[src/rtl/bcd_pkg.sv]
`default_nettype none
// ============================================================================
// Module   : bcd_pkg
// Brief    : Shared types and constants for the binary-to-BCD scheduler.
// Revision : 1.0 - initial release
// ============================================================================
package bcd_pkg;

    localparam int BCD_DIGIT_W = 4;
    localparam int DATA_W      = 8;
    localparam int ITER_CNT    = 8;
    localparam int WORK_W      = 3 * BCD_DIGIT_W + DATA_W;
    localparam int CNT_W       = $clog2(ITER_CNT);

    typedef enum logic [1:0] {
        IDLE    = 2'd0,
        CONVERT = 2'd1,
        DONE    = 2'd2
    } state_t;

    typedef struct packed {
        logic                   sign;
        logic [BCD_DIGIT_W-1:0] hundreds;
        logic [BCD_DIGIT_W-1:0] tens;
        logic [BCD_DIGIT_W-1:0] ones;
    } bcd_result_t;

    function automatic logic [BCD_DIGIT_W-1:0] add3_digit(input logic [BCD_DIGIT_W-1:0] d);
        return (d >= 4'd5) ? d + 4'd3 : d;
    endfunction

endpackage
`default_nettype wire

[src/rtl/bcd_shift_add3_step.sv]
`default_nettype none
// ============================================================================
// Module   : bcd_shift_add3_step
// Brief    : One double-dabble iteration: add-3 correction on each BCD digit,
//            then a 1-bit left shift of the {bcd, bin} working register.
// Revision : 1.0 - initial release
// ============================================================================
module bcd_shift_add3_step
    import bcd_pkg::*;
(
    input  logic [WORK_W-1:0] work_in,
    output logic [WORK_W-1:0] work_out
);

    logic [WORK_W-1:0] w_adj;

    assign w_adj[DATA_W-1:0] = work_in[DATA_W-1:0];

    for (genvar g = 0; g < 3; g++) begin : g_digit
        assign w_adj[DATA_W + g*BCD_DIGIT_W +: BCD_DIGIT_W] =
            add3_digit(work_in[DATA_W + g*BCD_DIGIT_W +: BCD_DIGIT_W]);
    end

    // Hundreds never exceeds 2 for 8-bit input, so the MSB shifted out is always 0.
    assign work_out = w_adj << 1;

endmodule
`default_nettype wire

[src/rtl/bcd_conversion_scheduler.sv]
`default_nettype none
// ============================================================================
// Module   : bcd_conversion_scheduler
// Brief    : Round-robin arbiter sharing one iterative binary-to-BCD converter
//            between two requesters; holds sign/digits for display decoding.
// Revision : 1.0 - initial release
// ============================================================================
module bcd_conversion_scheduler #(
    parameter bit SIGNED_MODE = 1'b1,
    parameter int DATA_W      = 8
) (
    input  logic              clk,
    input  logic              rst_n,
    input  logic [1:0]        req,
    input  logic [DATA_W-1:0] data_0,
    input  logic [DATA_W-1:0] data_1,
    output logic [1:0]        ack,
    output logic              busy,
    output logic              done,
    output logic              done_id,
    output logic              sign,
    output logic [3:0]        hundreds,
    output logic [3:0]        tens,
    output logic [3:0]        ones
);

    import bcd_pkg::*;

    localparam int ONES_LSB = DATA_W;
    localparam int TENS_LSB = DATA_W + BCD_DIGIT_W;
    localparam int HUND_LSB = DATA_W + 2*BCD_DIGIT_W;

    state_t             r_state;
    state_t             w_state_nxt;
    logic               w_grant;
    logic               w_load_result;
    logic               w_gnt_idx;
    logic [DATA_W-1:0]  w_operand;
    logic               w_is_neg;
    logic [DATA_W-1:0]  w_magnitude;
    logic [WORK_W-1:0]  w_work_step;

    logic [CNT_W-1:0]   r_bit_cnt;
    logic [WORK_W-1:0]  r_work;
    logic               r_sign_work;
    logic               r_id_work;
    logic               r_last_grant;
    logic [1:0]         r_ack;
    logic               r_busy;
    logic               r_done;
    logic               r_done_id;
    bcd_result_t        r_result;

    // Tie goes to the requester that did not win last time.
    assign w_gnt_idx = (req == 2'b11) ? ~r_last_grant : req[1];
    assign w_operand = w_gnt_idx ? data_1 : data_0;
    assign w_is_neg  = SIGNED_MODE && w_operand[DATA_W-1];
    // 8 bits suffice: negating 0x80 wraps back to 0x80, which reads as 128 unsigned.
    assign w_magnitude = w_is_neg ? (~w_operand + 1'b1) : w_operand;

    bcd_shift_add3_step u_step (
        .work_in  (r_work),
        .work_out (w_work_step)
    );

    always_ff @(posedge clk or negedge rst_n) begin
        if (!rst_n) begin
            r_state <= IDLE;
        end else begin
            r_state <= w_state_nxt;
        end
    end

    always_comb begin
        w_state_nxt   = r_state;
        w_grant       = 1'b0;
        w_load_result = 1'b0;
        case (r_state)
            IDLE: begin
                if (|req) begin
                    w_grant     = 1'b1;
                    w_state_nxt = CONVERT;
                end
            end
            CONVERT: begin
                if (r_bit_cnt == CNT_W'(ITER_CNT-1)) begin
                    w_state_nxt = DONE;
                end
            end
            DONE: begin
                w_load_result = 1'b1;
                w_state_nxt   = IDLE;
            end
            default: begin
                w_state_nxt = IDLE;
            end
        endcase
    end

    always_ff @(posedge clk or negedge rst_n) begin
        if (!rst_n) begin
            r_bit_cnt    <= '0;
            r_work       <= '0;
            r_sign_work  <= 1'b0;
            r_id_work    <= 1'b0;
            r_last_grant <= 1'b1;
            r_ack        <= 2'b00;
            r_busy       <= 1'b0;
            r_done       <= 1'b0;
            r_done_id    <= 1'b0;
            r_result     <= '0;
        end else begin
            r_ack  <= 2'b00;
            r_done <= w_load_result;
            // Stays high through the DONE cycle so it drops one edge after done rises.
            r_busy <= w_grant || (r_state != IDLE);

            if (w_grant) begin
                r_ack        <= w_gnt_idx ? 2'b10 : 2'b01;
                r_last_grant <= w_gnt_idx;
                r_id_work    <= w_gnt_idx;
                r_sign_work  <= w_is_neg;
                r_work       <= {{(WORK_W-DATA_W){1'b0}}, w_magnitude};
                r_bit_cnt    <= '0;
            end else if (r_state == CONVERT) begin
                r_work    <= w_work_step;
                r_bit_cnt <= r_bit_cnt + 1'b1;
            end

            if (w_load_result) begin
                r_result.sign     <= r_sign_work;
                r_result.hundreds <= r_work[HUND_LSB +: BCD_DIGIT_W];
                r_result.tens     <= r_work[TENS_LSB +: BCD_DIGIT_W];
                r_result.ones     <= r_work[ONES_LSB +: BCD_DIGIT_W];
                r_done_id         <= r_id_work;
            end
        end
    end

    assign ack      = r_ack;
    assign busy     = r_busy;
    assign done     = r_done;
    assign done_id  = r_done_id;
    assign sign     = r_result.sign;
    assign hundreds = r_result.hundreds;
    assign tens     = r_result.tens;
    assign ones     = r_result.ones;

endmodule
`default_nettype wire

[config.mk]
export PLATFORM = asap7
export DESIGN_NAME = bcd_conversion_scheduler
export DESIGN_NICKNAME = d
export VERILOG_FILES = /design/src/rtl/bcd_pkg.sv /design/src/rtl/bcd_shift_add3_step.sv /design/src/rtl/bcd_conversion_scheduler.sv
export SDC_FILE = /design/constraint.sdc
export NUM_CORES = 1
export LEC_CHECK = 0
export ABC_AREA = 1
export BUFFER_PORTS_ARGS = -buffer_cell BUFx2_ASAP7_75t_R
export CAP_MARGIN = 0
export CORE_MARGIN = 1
export CORE_UTILIZATION = 45
export CORNER = TC
export DETAILED_ROUTE_END_ITERATION = 10
export PLACE_DENSITY = 0.73
export SETUP_SLACK_MARGIN = 40.0
export SLEW_MARGIN = 20
export SYNTH_ARGS = -nofsm -noshare
export SYNTH_HDL_FRONTEND = slang
export SYNTH_SLANG_ARGS = --single-unit
[constraint.sdc]
# times in ps, capacitances in fF
create_clock -name clk -period 355 [get_ports clk]
set_input_delay 71 -clock clk [delete_from_list [all_inputs] [get_ports clk]]
set_output_delay 71 -clock clk [all_outputs]
set_load 5 [all_outputs]
# ---- After elaboration in Yosys (flattened, before gate mapping)
# Cells that the tools add are included.
dict set report totals {
  ff_bits 46
  inputBits 20
  out_inout_bits 18
}
dict set report classes {
  addsub 5
  n_lt_le_gt_ge 3
  eq_ne 6
  muxes 18
  bitwise_logic 2
  reduce_logical 6
}
# cell n
set op_table {}
lappend op_table {{$mux W20} 2}
lappend op_table {{$mux W8} 2}
lappend op_table {{$ge A4 B3 Y1 const B} 3}
lappend op_table {{$mux W3} 3}
lappend op_table {{$add A4 B2 Y4 const B} 2}
lappend op_table {{$add A8 B1 Y8 const B} 1}
lappend op_table {{$mux W2} 4}
lappend op_table {{$mux W4} 2}
lappend op_table {{$not A8 Y8} 1}
lappend op_table {{$eq A2 B2 Y1 const B} 2}
lappend op_table {{$mux W1} 4}
lappend op_table {{$ne A2 B2 Y1 const B} 2}
lappend op_table {{$pmux W2 S2} 1}
lappend op_table {{$reduce_bool A2 Y1} 2}
lappend op_table {{$add A3 B1 Y3 const B} 1}
lappend op_table {{$add A3 B2 Y3 const B} 1}
lappend op_table {{$eq A3 B3 Y1 const B} 1}
lappend op_table {{$eq A2 B1 Y1 const B} 1}
lappend op_table {{$logic_not A2 Y1} 1}
lappend op_table {{$reduce_and A2 Y1} 1}
lappend op_table {{$reduce_or A2 Y1} 1}
lappend op_table {{$logic_or A1 B1 Y1} 1}
lappend op_table {{$not A1 Y1} 1}

# ---- Depth between registers and ports, before layout
# Gate-level depths: netlist of run 1.
dict set report depth {
  ltp_word 7
  mapped_depth 11
}

# ---- By module
# A second synthesis of run 1 with hierarchy kept.
dict set report hier_totals {
  hier_cells 327
  hier_area_um2 41.888
}
# module n_inst cells_each area_each_um2 seq_area_each_um2
set modules_own_cells {}
lappend modules_own_cells {bcd_conversion_scheduler 1 271 36.406 17.438}
lappend modules_own_cells {bcd_shift_add3_step 1 56 5.482 0.000}

# ---- Worst setup path before layout of run 1
# No wires, ideal clock.
dict set report synth_timing {
  path_kind {input to register}
  startpoint {input port req[0]}
  endpoint {register r_work[4]}
  arrival_ps 273.0
  required_ps 331.7
  path_slack_ps 58.8
  stages 10
  path_buffers 1
  cell_sequence {INVx3 OAI21x1 BUFx6f NAND2x2 NAND2x1 NOR2x1 AO21x1 XOR2x2 NOR2x1 OAI21x1}
}
dict set report synth_via {
  elab_chain_cells 7
  elab_cells_between_ends 11
  classes_between {add/sub: 1; eq/ne: 1; mux: 6; bitwise: 1; reduce/logical: 2}
}
# element line_no
set synth_lines {}
lappend synth_lines {{from (decl)} bcd_conversion_scheduler.sv:14} ;# input logic [1:0] req,
lappend synth_lines {{$eq A2 B2 Y1} bcd_conversion_scheduler.sv:55} ;# assign w_gnt_idx = (req == 2'b11) ? ~r_last_grant : req[1];
lappend synth_lines {{$mux W1} bcd_conversion_scheduler.sv:55}
lappend synth_lines {{$mux W8} bcd_conversion_scheduler.sv:56} ;# assign w_operand = w_gnt_idx ? data_1 : data_0;
lappend synth_lines {{$not A8 Y8} bcd_conversion_scheduler.sv:59} ;# assign w_magnitude = w_is_neg ? (~w_operand + 1'b1) : w_operand;
lappend synth_lines {{$add A8 B1 Y8} bcd_conversion_scheduler.sv:59}
lappend synth_lines {{$mux W8} bcd_conversion_scheduler.sv:59}
lappend synth_lines {{$mux W20} bcd_conversion_scheduler.sv:118} ;# if (w_grant) begin
lappend synth_lines {{to (signal assigned)} bcd_conversion_scheduler.sv:123} ;# r_work <= {{(WORK_W-DATA_W){1'b0}}, w_magnitude};
lappend synth_lines {{to (signal assigned)} bcd_conversion_scheduler.sv:126} ;# r_work <= w_work_step;
lappend synth_lines {{to (decl)} bcd_conversion_scheduler.sv:44} ;# logic [WORK_W-1:0] r_work;
# Several ways; a longest one is shown, not always the timed one.
# A chain may end at the register's enable or synchronous reset.

# ---- Final worst setup path of run 1
dict set report layout_timing {
  startpoint {register r_last_grant}
  endpoint {register r_work[5]}
}
dict set report layout_via {
  elab_chain_cells 7
}
# element line_no
set layout_lines {}
lappend layout_lines {{from (decl)} bcd_conversion_scheduler.sv:47} ;# logic r_last_grant;
lappend layout_lines {{from (signal assigned)} bcd_conversion_scheduler.sv:120} ;# r_last_grant <= w_gnt_idx;
lappend layout_lines {{$not A1 Y1 (*)} bcd_conversion_scheduler.sv:55}
lappend layout_lines {{$mux W1 (*)} bcd_conversion_scheduler.sv:55}
lappend layout_lines {{$mux W8 (*)} bcd_conversion_scheduler.sv:56}
lappend layout_lines {{$not A8 Y8} bcd_conversion_scheduler.sv:59}
lappend layout_lines {{$add A8 B1 Y8} bcd_conversion_scheduler.sv:59}
lappend layout_lines {{$mux W8 (*)} bcd_conversion_scheduler.sv:59}
lappend layout_lines {{$mux W20 (*)} bcd_conversion_scheduler.sv:118}
# Every way passes the cells marked *; elsewhere a longest branch is shown, timed or not.

==> results.md, run 1 <==
- Run status: finished clean
- M2 wire length: 226 um
- Maximum clock frequency: 3317 MHz
- Area share of the leading cell type in the synthesized netlist: 46.36%
- Die boundary height: 11.14 um
- Uppermost layer routed: M5
- Kind of end point of the critical path: register
- Routed via count: 2481
- Max Slew Vio Count: 0
- Effective utilization at floorplan: 46.54%
- Leakage power of the design: 27.98 nW
- Distinct cell type count of the synthesized netlist: 21
- Placeable Area: 80.83 um2
- Number of global-route vias before repair: 2349
- Post-route core utilization: 56.20%
- Ports: 38
- Post-synthesis cell area: 37.62 um2
- Total of fill cells in the finished design: 444
- Most common library cell in the layout ignoring fill and taps: INVx1
- Proportion of synthesized flip-flops having asynchronous set or reset: 100.0%
- Critical Path Start Type: register
- Hpwl dp: 443.2 um
- Cell Pwr Density: 17170 mW/mm2
- Number of setup buffers added after CTS: 0
- Worst reg2reg endpoint: r_work[5]
- Count of unresolved DRC violations after routing: 0
- Wire length of the first global-routing pass: 992 um
- Min Clock Period, post-route: 301.4 ps
- Post-route total power: 0.7799 mW
- RSZ-0062 raised after global routing: false
- Clock tree from TritonCTS: done
- FF+latch count, synth: 46
- Clock Pin Slew Worst Setup and Hold Paths: 42 ps
- Final worst-path setup slack: 53.55 ps
- DR WL/cell: 1.267 um
- Most used cells in the layout excluding fill and tap cells: INVx1 (63), NAND2x1 (49), DFFASRHQNx1 (46), TIEHIx1 (46), BUFx2 (42)
- Setup Crit Path Kind: reg2reg
- Top post-synthesis cells by area: DFFASRHQNx1 (46%), NAND2x1 (11%), AO21x1 (7.4%)
- Most common flop cell mapped by yosys: DFFASRHQNx1
- Reg-to-reg critical path startpoint: r_last_grant
- Worst path required time: 393 ps
- P&R area growth vs syn: 20.78%
- Num rows: 33
- Synthesized area per cell: 0.1306 um2
- Arrival time of the worst setup path: 340 ps
- Final hold viol count: 0
- Final GP Congestion: 0.5197
- R2R depth: 10
- Worst clock skew: 5.149 ps
- Floorplan die area: 124.1 um2
- Maximum capacitance violations: 0
- Top cell type by total area after synthesis: DFFASRHQNx1
- M4 wire len: 50 um
- M3 WL post-DR: 279 um
- Type of the most critical hold path: in2async
- Initial DRT Pass Iterations: 3
- Pin count of the biggest net entering global routing: 30
- Root cell of the clock tree: BUFx2
- Insertion delay of the later-clocked pin in the worst-skew pair: 55 ps
- Final routed wirelength across all metal layers: 569 um
- Number of buffers on the longest clock path: 2
- Die X-Extent: 11.14 um
- GRT Overall Usage: 5.953%
- Number of antenna repair diodes: 0
- Reg-to-reg slack, setup: 54 ps
- Number of gates resized after cts: 0
- Maximum fanout count along the critical path: 8
- Remaining max-slew budget at the tightest pin: 64.53%
- Warnings from Yosys: 1
- Average via count per standard cell: 5.526
- Grt ovf: 0
- Post-route clock period utilization: 84.92%
- CTS HTree Levels: 2
- Number of hold buffers added after cts: 0
- Dpl ws: 20.02 ps
- Area taken by multi-input logic gates: 16.42 um2
- Sink Count: 46
- Final-stage net count: 402
- Seq/Total Area, Yosys: 46.36%
- Share of post-route cells with drive strength above 1: 21.41%
- Hold WS: 23.89 ps
- Cells after synthesis: 288
- Worst-case vdd ir drop: 3.961 mV
- PortBufs: 37
- Storage cell area: 17.44 um2
- Transition time of the tightest slew-check pin: 113.5 ps
- Starting DRC count in detailed routing: 52
- Number of CTS-inserted buffers: 5
- Setup TNS: 0 ps
- Number of nets still failing antenna checks after routing: 0
- # setup viols final: 0
worst max path at each step:
| stage | endpoint | from | slack (ps) |
|---|---|---|---|
| after floorplan | r_work[4] | req[0] | 59 |
| after global placement | r_work[4] | req[0] | 24 |
| after detailed placement | r_work[5] | req[0] | 20 |
| after CTS | r_work[5] | r_last_grant | 47 |
| after global routing | r_work[5] | r_last_grant | 40 |
| final | r_work[5] | r_last_grant | 54 |
flip-flops by register name, indices dropped and copies added (netlist names):
register	flops
r_bit_cnt	3
busy	1
r_sign_work	1
hundreds	4
ack	2
r_state	2
ones	4
done	1
r_work	20
sign	1
r_id_work	1
r_last_grant	1
done_id	1
tens	4
final cells by class:
class	count	share of cell area [%]
clock buffers	7	1.637
clock inverters	1	0.1926
inverters	64	6.226
multi-input cells	168	36.14
flip-flops and latches	46	38.38
well taps	66	4.236
tie cells	46	4.429
repair buffers	51	8.761
stage by stage:
step,std cells,instance area (um2)
after floorplan,333,39.58
after global placement,435,44.08
after detailed placement,435,44.08
after CTS,443,44.91
after global routing,449,45.43
final,449,45.43
cell usage after synthesis, types with 4 or more instances:
master and number:
AO32x1 13, AND2x2 5, DFFASRHQNx1 46, BUFx2 5, NAND2x1 49, OA21x2 10
XOR2x2 6, OAI21x1 15, AO21x1 32, AOI21x1 4, NOR2x1 24, INVx1 63
metal layers:
layer	vias to the layer above	global-route usage, %
M7	-	0
M6	0	0
M5	0	1.696
M4	13	2.351
M3	97	12.42
M2	1328	12.52
M1	1043	-
worst max-delay path: stages, from the launching register on:
cell	delay (ps)
DFFASRHQNx1	73
INVx1	20
AOI21x1	35
NAND2x1	24
NAND2x1	17
NAND2x1	27
NOR2x1	20
AOI21x1	19
AND2x2	25
OAI21x1	10
NAND2x1	11
where the power goes:
| part | switching (mW) | total (mW) | internal (mW) |
|---|---|---|---|
| Sequential | 0.0433 | 0.277 | 0.234 |
| Combinational | 0.231 | 0.417 | 0.186 |
| Clock | 0.0489 | 0.0859 | 0.0370 |
cell families (layout without fill, tap and decap cells):
| kind of cell | Yosys count | count (layout) | synth area share, % |
|---|---|---|---|
| other | 1 | 46 | 0.1163 |
| DFF | 46 | 46 | 46.36 |
| buffers and inverters | 73 | 123 | 9.884 |
| and+or+nand+nor | 85 | 85 | 19.92 |
| AOI/OAI and AO/OA | 77 | 77 | 21.16 |
| xor gates and xnor gates | 6 | 6 | 2.558 |
Note: power is estimated with default switching activity, not from simulation.
==> run 2, diff against run 1 <==
--- a/config.mk
+++ b/config.mk
@@ -12,7 +12,7 @@
 export CORE_UTILIZATION = 45
 export CORNER = TC
 export DETAILED_ROUTE_END_ITERATION = 10
-export PLACE_DENSITY = 0.73
+export PLACE_DENSITY = 0.76
 export SETUP_SLACK_MARGIN = 40.0
 export SLEW_MARGIN = 20
 export SYNTH_ARGS = -nofsm -noshare
==> constraint.sdc (replaced) <==
# times in ps, capacitances in fF
create_clock -name clk -period 254 [get_ports clk]
set_input_delay 50.8 -clock clk [delete_from_list [all_inputs] [get_ports clk]]
set_output_delay 50.8 -clock clk [all_outputs]
set_load 5 [all_outputs]
==> run 2 against run 1 <==
Effect of this change:
- critical path type unchanged
- worst setup slack worse by 85 ps
- cell area is 14% higher
- clock power is 44% higher
- final cell count is 12% higher
- critical path depth stayed put
- utilization is 8.0 points higher
- global-route usage is 0.57 points higher
- register-to-register slack worse by 85 ps
- first-iteration DRC count is 3.8% higher
- count of clock-buffer cells in the layout stayed put
- sequential cell count stayed put
- the flow now finishes with violations (setup timing)
- hold slack worse by 12 ps
==> results.md, run 2 (synthesis gave the netlist of run 1 again) <==
- Effective utilization at floorplan: 46.54% (unchanged)
- Top register by number of flip-flops: r_work (unchanged)
- GRT Overall Usage: 6.522% (was 5.953%)
- Final GP Congestion: 0.5404 (was 0.5197)
- DR WL/cell: 1.302 um (was 1.267 um)
- Run status: finished, violations left (was finished clean)
- Type of the most critical hold path: in2async (unchanged)
- P&R area growth vs syn: 38.02% (was 20.78%)
- Clock tree from TritonCTS: done (unchanged)
- Final-stage net count: 456 (was 402)
- Wire length of the first global-routing pass: 1.073 mm (was 992 um)
- Setup Crit Path Kind: reg2reg (unchanged)
- Number of global-route vias before repair: 2509 (was 2349)
- Starting DRC count in detailed routing: 54 (was 52)
- Clock Pin Slew Worst Setup and Hold Paths: 42 ps (about the same)
- Most used cells in the layout excluding fill and tap cells: BUFx3 (72), INVx1 (58), DFFASRHQNx1 (46), TIEHIx1 (46), NAND2x1 (44) (was INVx1 (63), NAND2x1 (49), DFFASRHQNx1 (46), TIEHIx1 (46), BUFx2 (42))
- Storage cell area: 17.44 um2 (unchanged)
- Placeable Area: 80.83 um2 (unchanged)
- Leakage power of the design: 39.56 nW (was 27.98 nW)
- Post-route core utilization: 64.23% (was 56.20%)
- Min Clock Period, post-route: 285.3 ps (was 301.4 ps)
- Max FFs per register: 20 (unchanged)
- CTS HTree Levels: 2 (unchanged)
- Critical Path Start Type: register (unchanged)
- Initial DRT Pass Iterations: 3 (unchanged)
- Power spent charging and discharging nets: 0.4967 mW (was 0.3227 mW)
- Global routing M2 resource utilization: 13.98% (was 12.52%)
- Arrival time of the worst setup path: 328 ps (was 340 ps)
- Number of antenna repair diodes: 0 (unchanged)
- Pin count of the biggest net entering global routing: 32 (was 30)
- Floorplan die area: 124.1 um2 (unchanged)
- Die boundary height: 11.14 um (unchanged)
- Proportion of total power due to net switching: 39.36% (was 41.38%)
- Root cell of the clock tree: BUFx2 (unchanged)
- PortBufs: 37 (unchanged)
- Violated checks: setup timing
- Sequential fraction of design power: 30.4% (was 35.6%)
- Combinational group share of total power: 59.8% (was 53.4%)
- Area taken by multi-input logic gates: 16.83 um2 (was 16.42 um2)
- Cell Pwr Density: 24300 mW/mm2 (was 17170 mW/mm2)
- Die X-Extent: 11.14 um (unchanged)
- Most common library cell in the layout ignoring fill and taps: BUFx3 (was INVx1)
- Post-route clock period utilization: 112.3% (was 84.92%)
- Design internal power: 0.7650 mW (was 0.4571 mW)
- Sink Count: 46 (unchanged)
- Kind of end point of the critical path: register (unchanged)
- Total of fill cells in the finished design: 402 (was 444)
- Grt ovf: 0 (unchanged)
- Worst clock skew: 7.204 ps (was 5.149 ps)
- Share of post-route cells with drive strength above 1: 33.87% (was 21.41%)
- Maximum fanout count along the critical path: 7 (was 8)
- Num rows: 33 (unchanged)
- Final worst-path setup slack: -31.27 ps (was 53.55 ps)
- Final routed wirelength across all metal layers: 655 um (was 569 um)
- Transition time of the tightest slew-check pin: 142.0 ps (was 113.5 ps)
- Ports: 38 (unchanged)
- RSZ-0062 raised after global routing: true (was false)
- Maximum capacitance violations: 0 (unchanged)
- Number of CTS-inserted buffers: 5 (unchanged)
- Gr busiest metal: M2 (unchanged)
- GR M4 Demand/Resource: 2.123% (was 2.351%)
- Insertion delay of the later-clocked pin in the worst-skew pair: 57 ps (was 55 ps)
- Maximum clock frequency: 3505 MHz (was 3317 MHz)
- Worst-case vdd ir drop: 8.456 mV (was 3.961 mV)
- M3 usage: 13.65% (was 12.42%)
- Routed via count: 2818 (was 2481)
- Final hold viol count: 0 (unchanged)
- Worst path required time: 297 ps (was 393 ps)
- Number of buffers on the longest clock path: 2 (unchanged)
- # setup viols final: 7 (was 0)
- Count of unresolved DRC violations after routing: 0 (unchanged)
- Dpl ws: -32.18 ps (was 20.02 ps)
- Number of nets still failing antenna checks after routing: 0 (unchanged)
- Hpwl dp: 466 um (was 443.2 um)
- Remaining max-slew budget at the tightest pin: 55.61% (was 64.53%)
- Average via count per standard cell: 5.602 (was 5.526)
- Max Slew Vio Count: 0 (unchanged)
- Proportion of power drawn by the clock network: 9.8% (was 11.0%)
## run 2: cell count changes in the layout (fill, tap and decap cells not counted), moves of 5 or more
cell,previous run,this run
NAND2x1,49,44
NAND2x2,1,6
BUFx2,42,25
BUFx3,13,72
BUFx6f,1,11
INVx1,63,58
## run 2: power by group through the flow
| stage | clock network [mW] | logic (mW) | registers [mW] |
|---|---|---|---|
| 6_report | 0.124 | 0.754 | 0.384 |
| 4_1_cts | 0.125 | 0.702 | 0.383 |
| 3_5_place_dp | 0 | 0.629 | 0.396 |
| 3_3_place_gp | 0 | 0.623 | 0.392 |
| 5_1_grt | 0.130 | 0.790 | 0.390 |
| 2_1_floorplan | 0 | 0.506 | 0.390 |
## run 2: metrics by stage
| stage | instance area (um2) | TNS (ps) | total power, mW | cells | hold WS (ps) |
|---|---|---|---|---|---|
| 3_5_place_dp | 46.58 | -186.7 | 1.025 | 460 | 56.47 |
| 4_1_cts | 49.92 | -167.0 | 1.210 | 490 | 12.69 |
| 2_1_floorplan | 39.73 | -104.0 | 0.8960 | 333 | 24.13 |
| 3_3_place_gp | 46.58 | -166.4 | 1.016 | 460 | 55.65 |
| 6_report | 51.92 | -180.2 | 1.262 | 503 | 12.12 |
| 5_1_grt | 51.92 | -256.7 | 1.310 | 503 | 12.27 |
## run 2: worst paths after layout
| check | start | cells past startpoint | slack, ps | end |
|---|---|---|---|---|
| min in group clk | req[1] | 2 | 20 | busy |
| max | r_last_grant | 10 | -31 | r_work[4] |
| max reg2reg | r_last_grant | 10 | -31 | r_work[4] |
| min | rst_n | 1 | 12 | done |
| max in group asynchronous | rst_n | 2 | 155 | r_work[14] |
| min reg2reg | r_work[3] | 1 | 53 | r_work[3] |
## run 2: cell type report
class                   count  area share (%)
multi-input cells         168           32.41
inverters                  64           5.757
tie cells                  46           3.875
clock inverters             1          0.1404
flip-flops and latches     46           33.59
repair buffers            105           19.04
clock buffers               7           1.488
well taps                  66           3.707
## run 2: worst max-delay path: stages (launching register included)
cell and delay, ps:
DFFASRHQNx1 68, INVx1 17, AOI21x1 34, BUFx3 29, NAND2x1 9, NAND2x1 15
NOR2x1 18, AO21x1 25, XOR2x2 33, NOR2x1 10, OAI21x1 12
## run 2: timing repair
item / CTS / global route
setup endpoints to repair: 55 / 45
setup buffers: 21 / 10
gates resized for setup: 23 / 28
hold buffers: 0 / 0
pin swaps: 10 / 14
gates cloned: 1 / 3
## run 2: metal layers
layer | wire length [um] | share of wire (%)
M7 | 0 | 0
M6 | 0 | 0
M5 | 16 | 2.4
M4 | 52 | 7.9
M3 | 349 | 53
M2 | 236 | 36
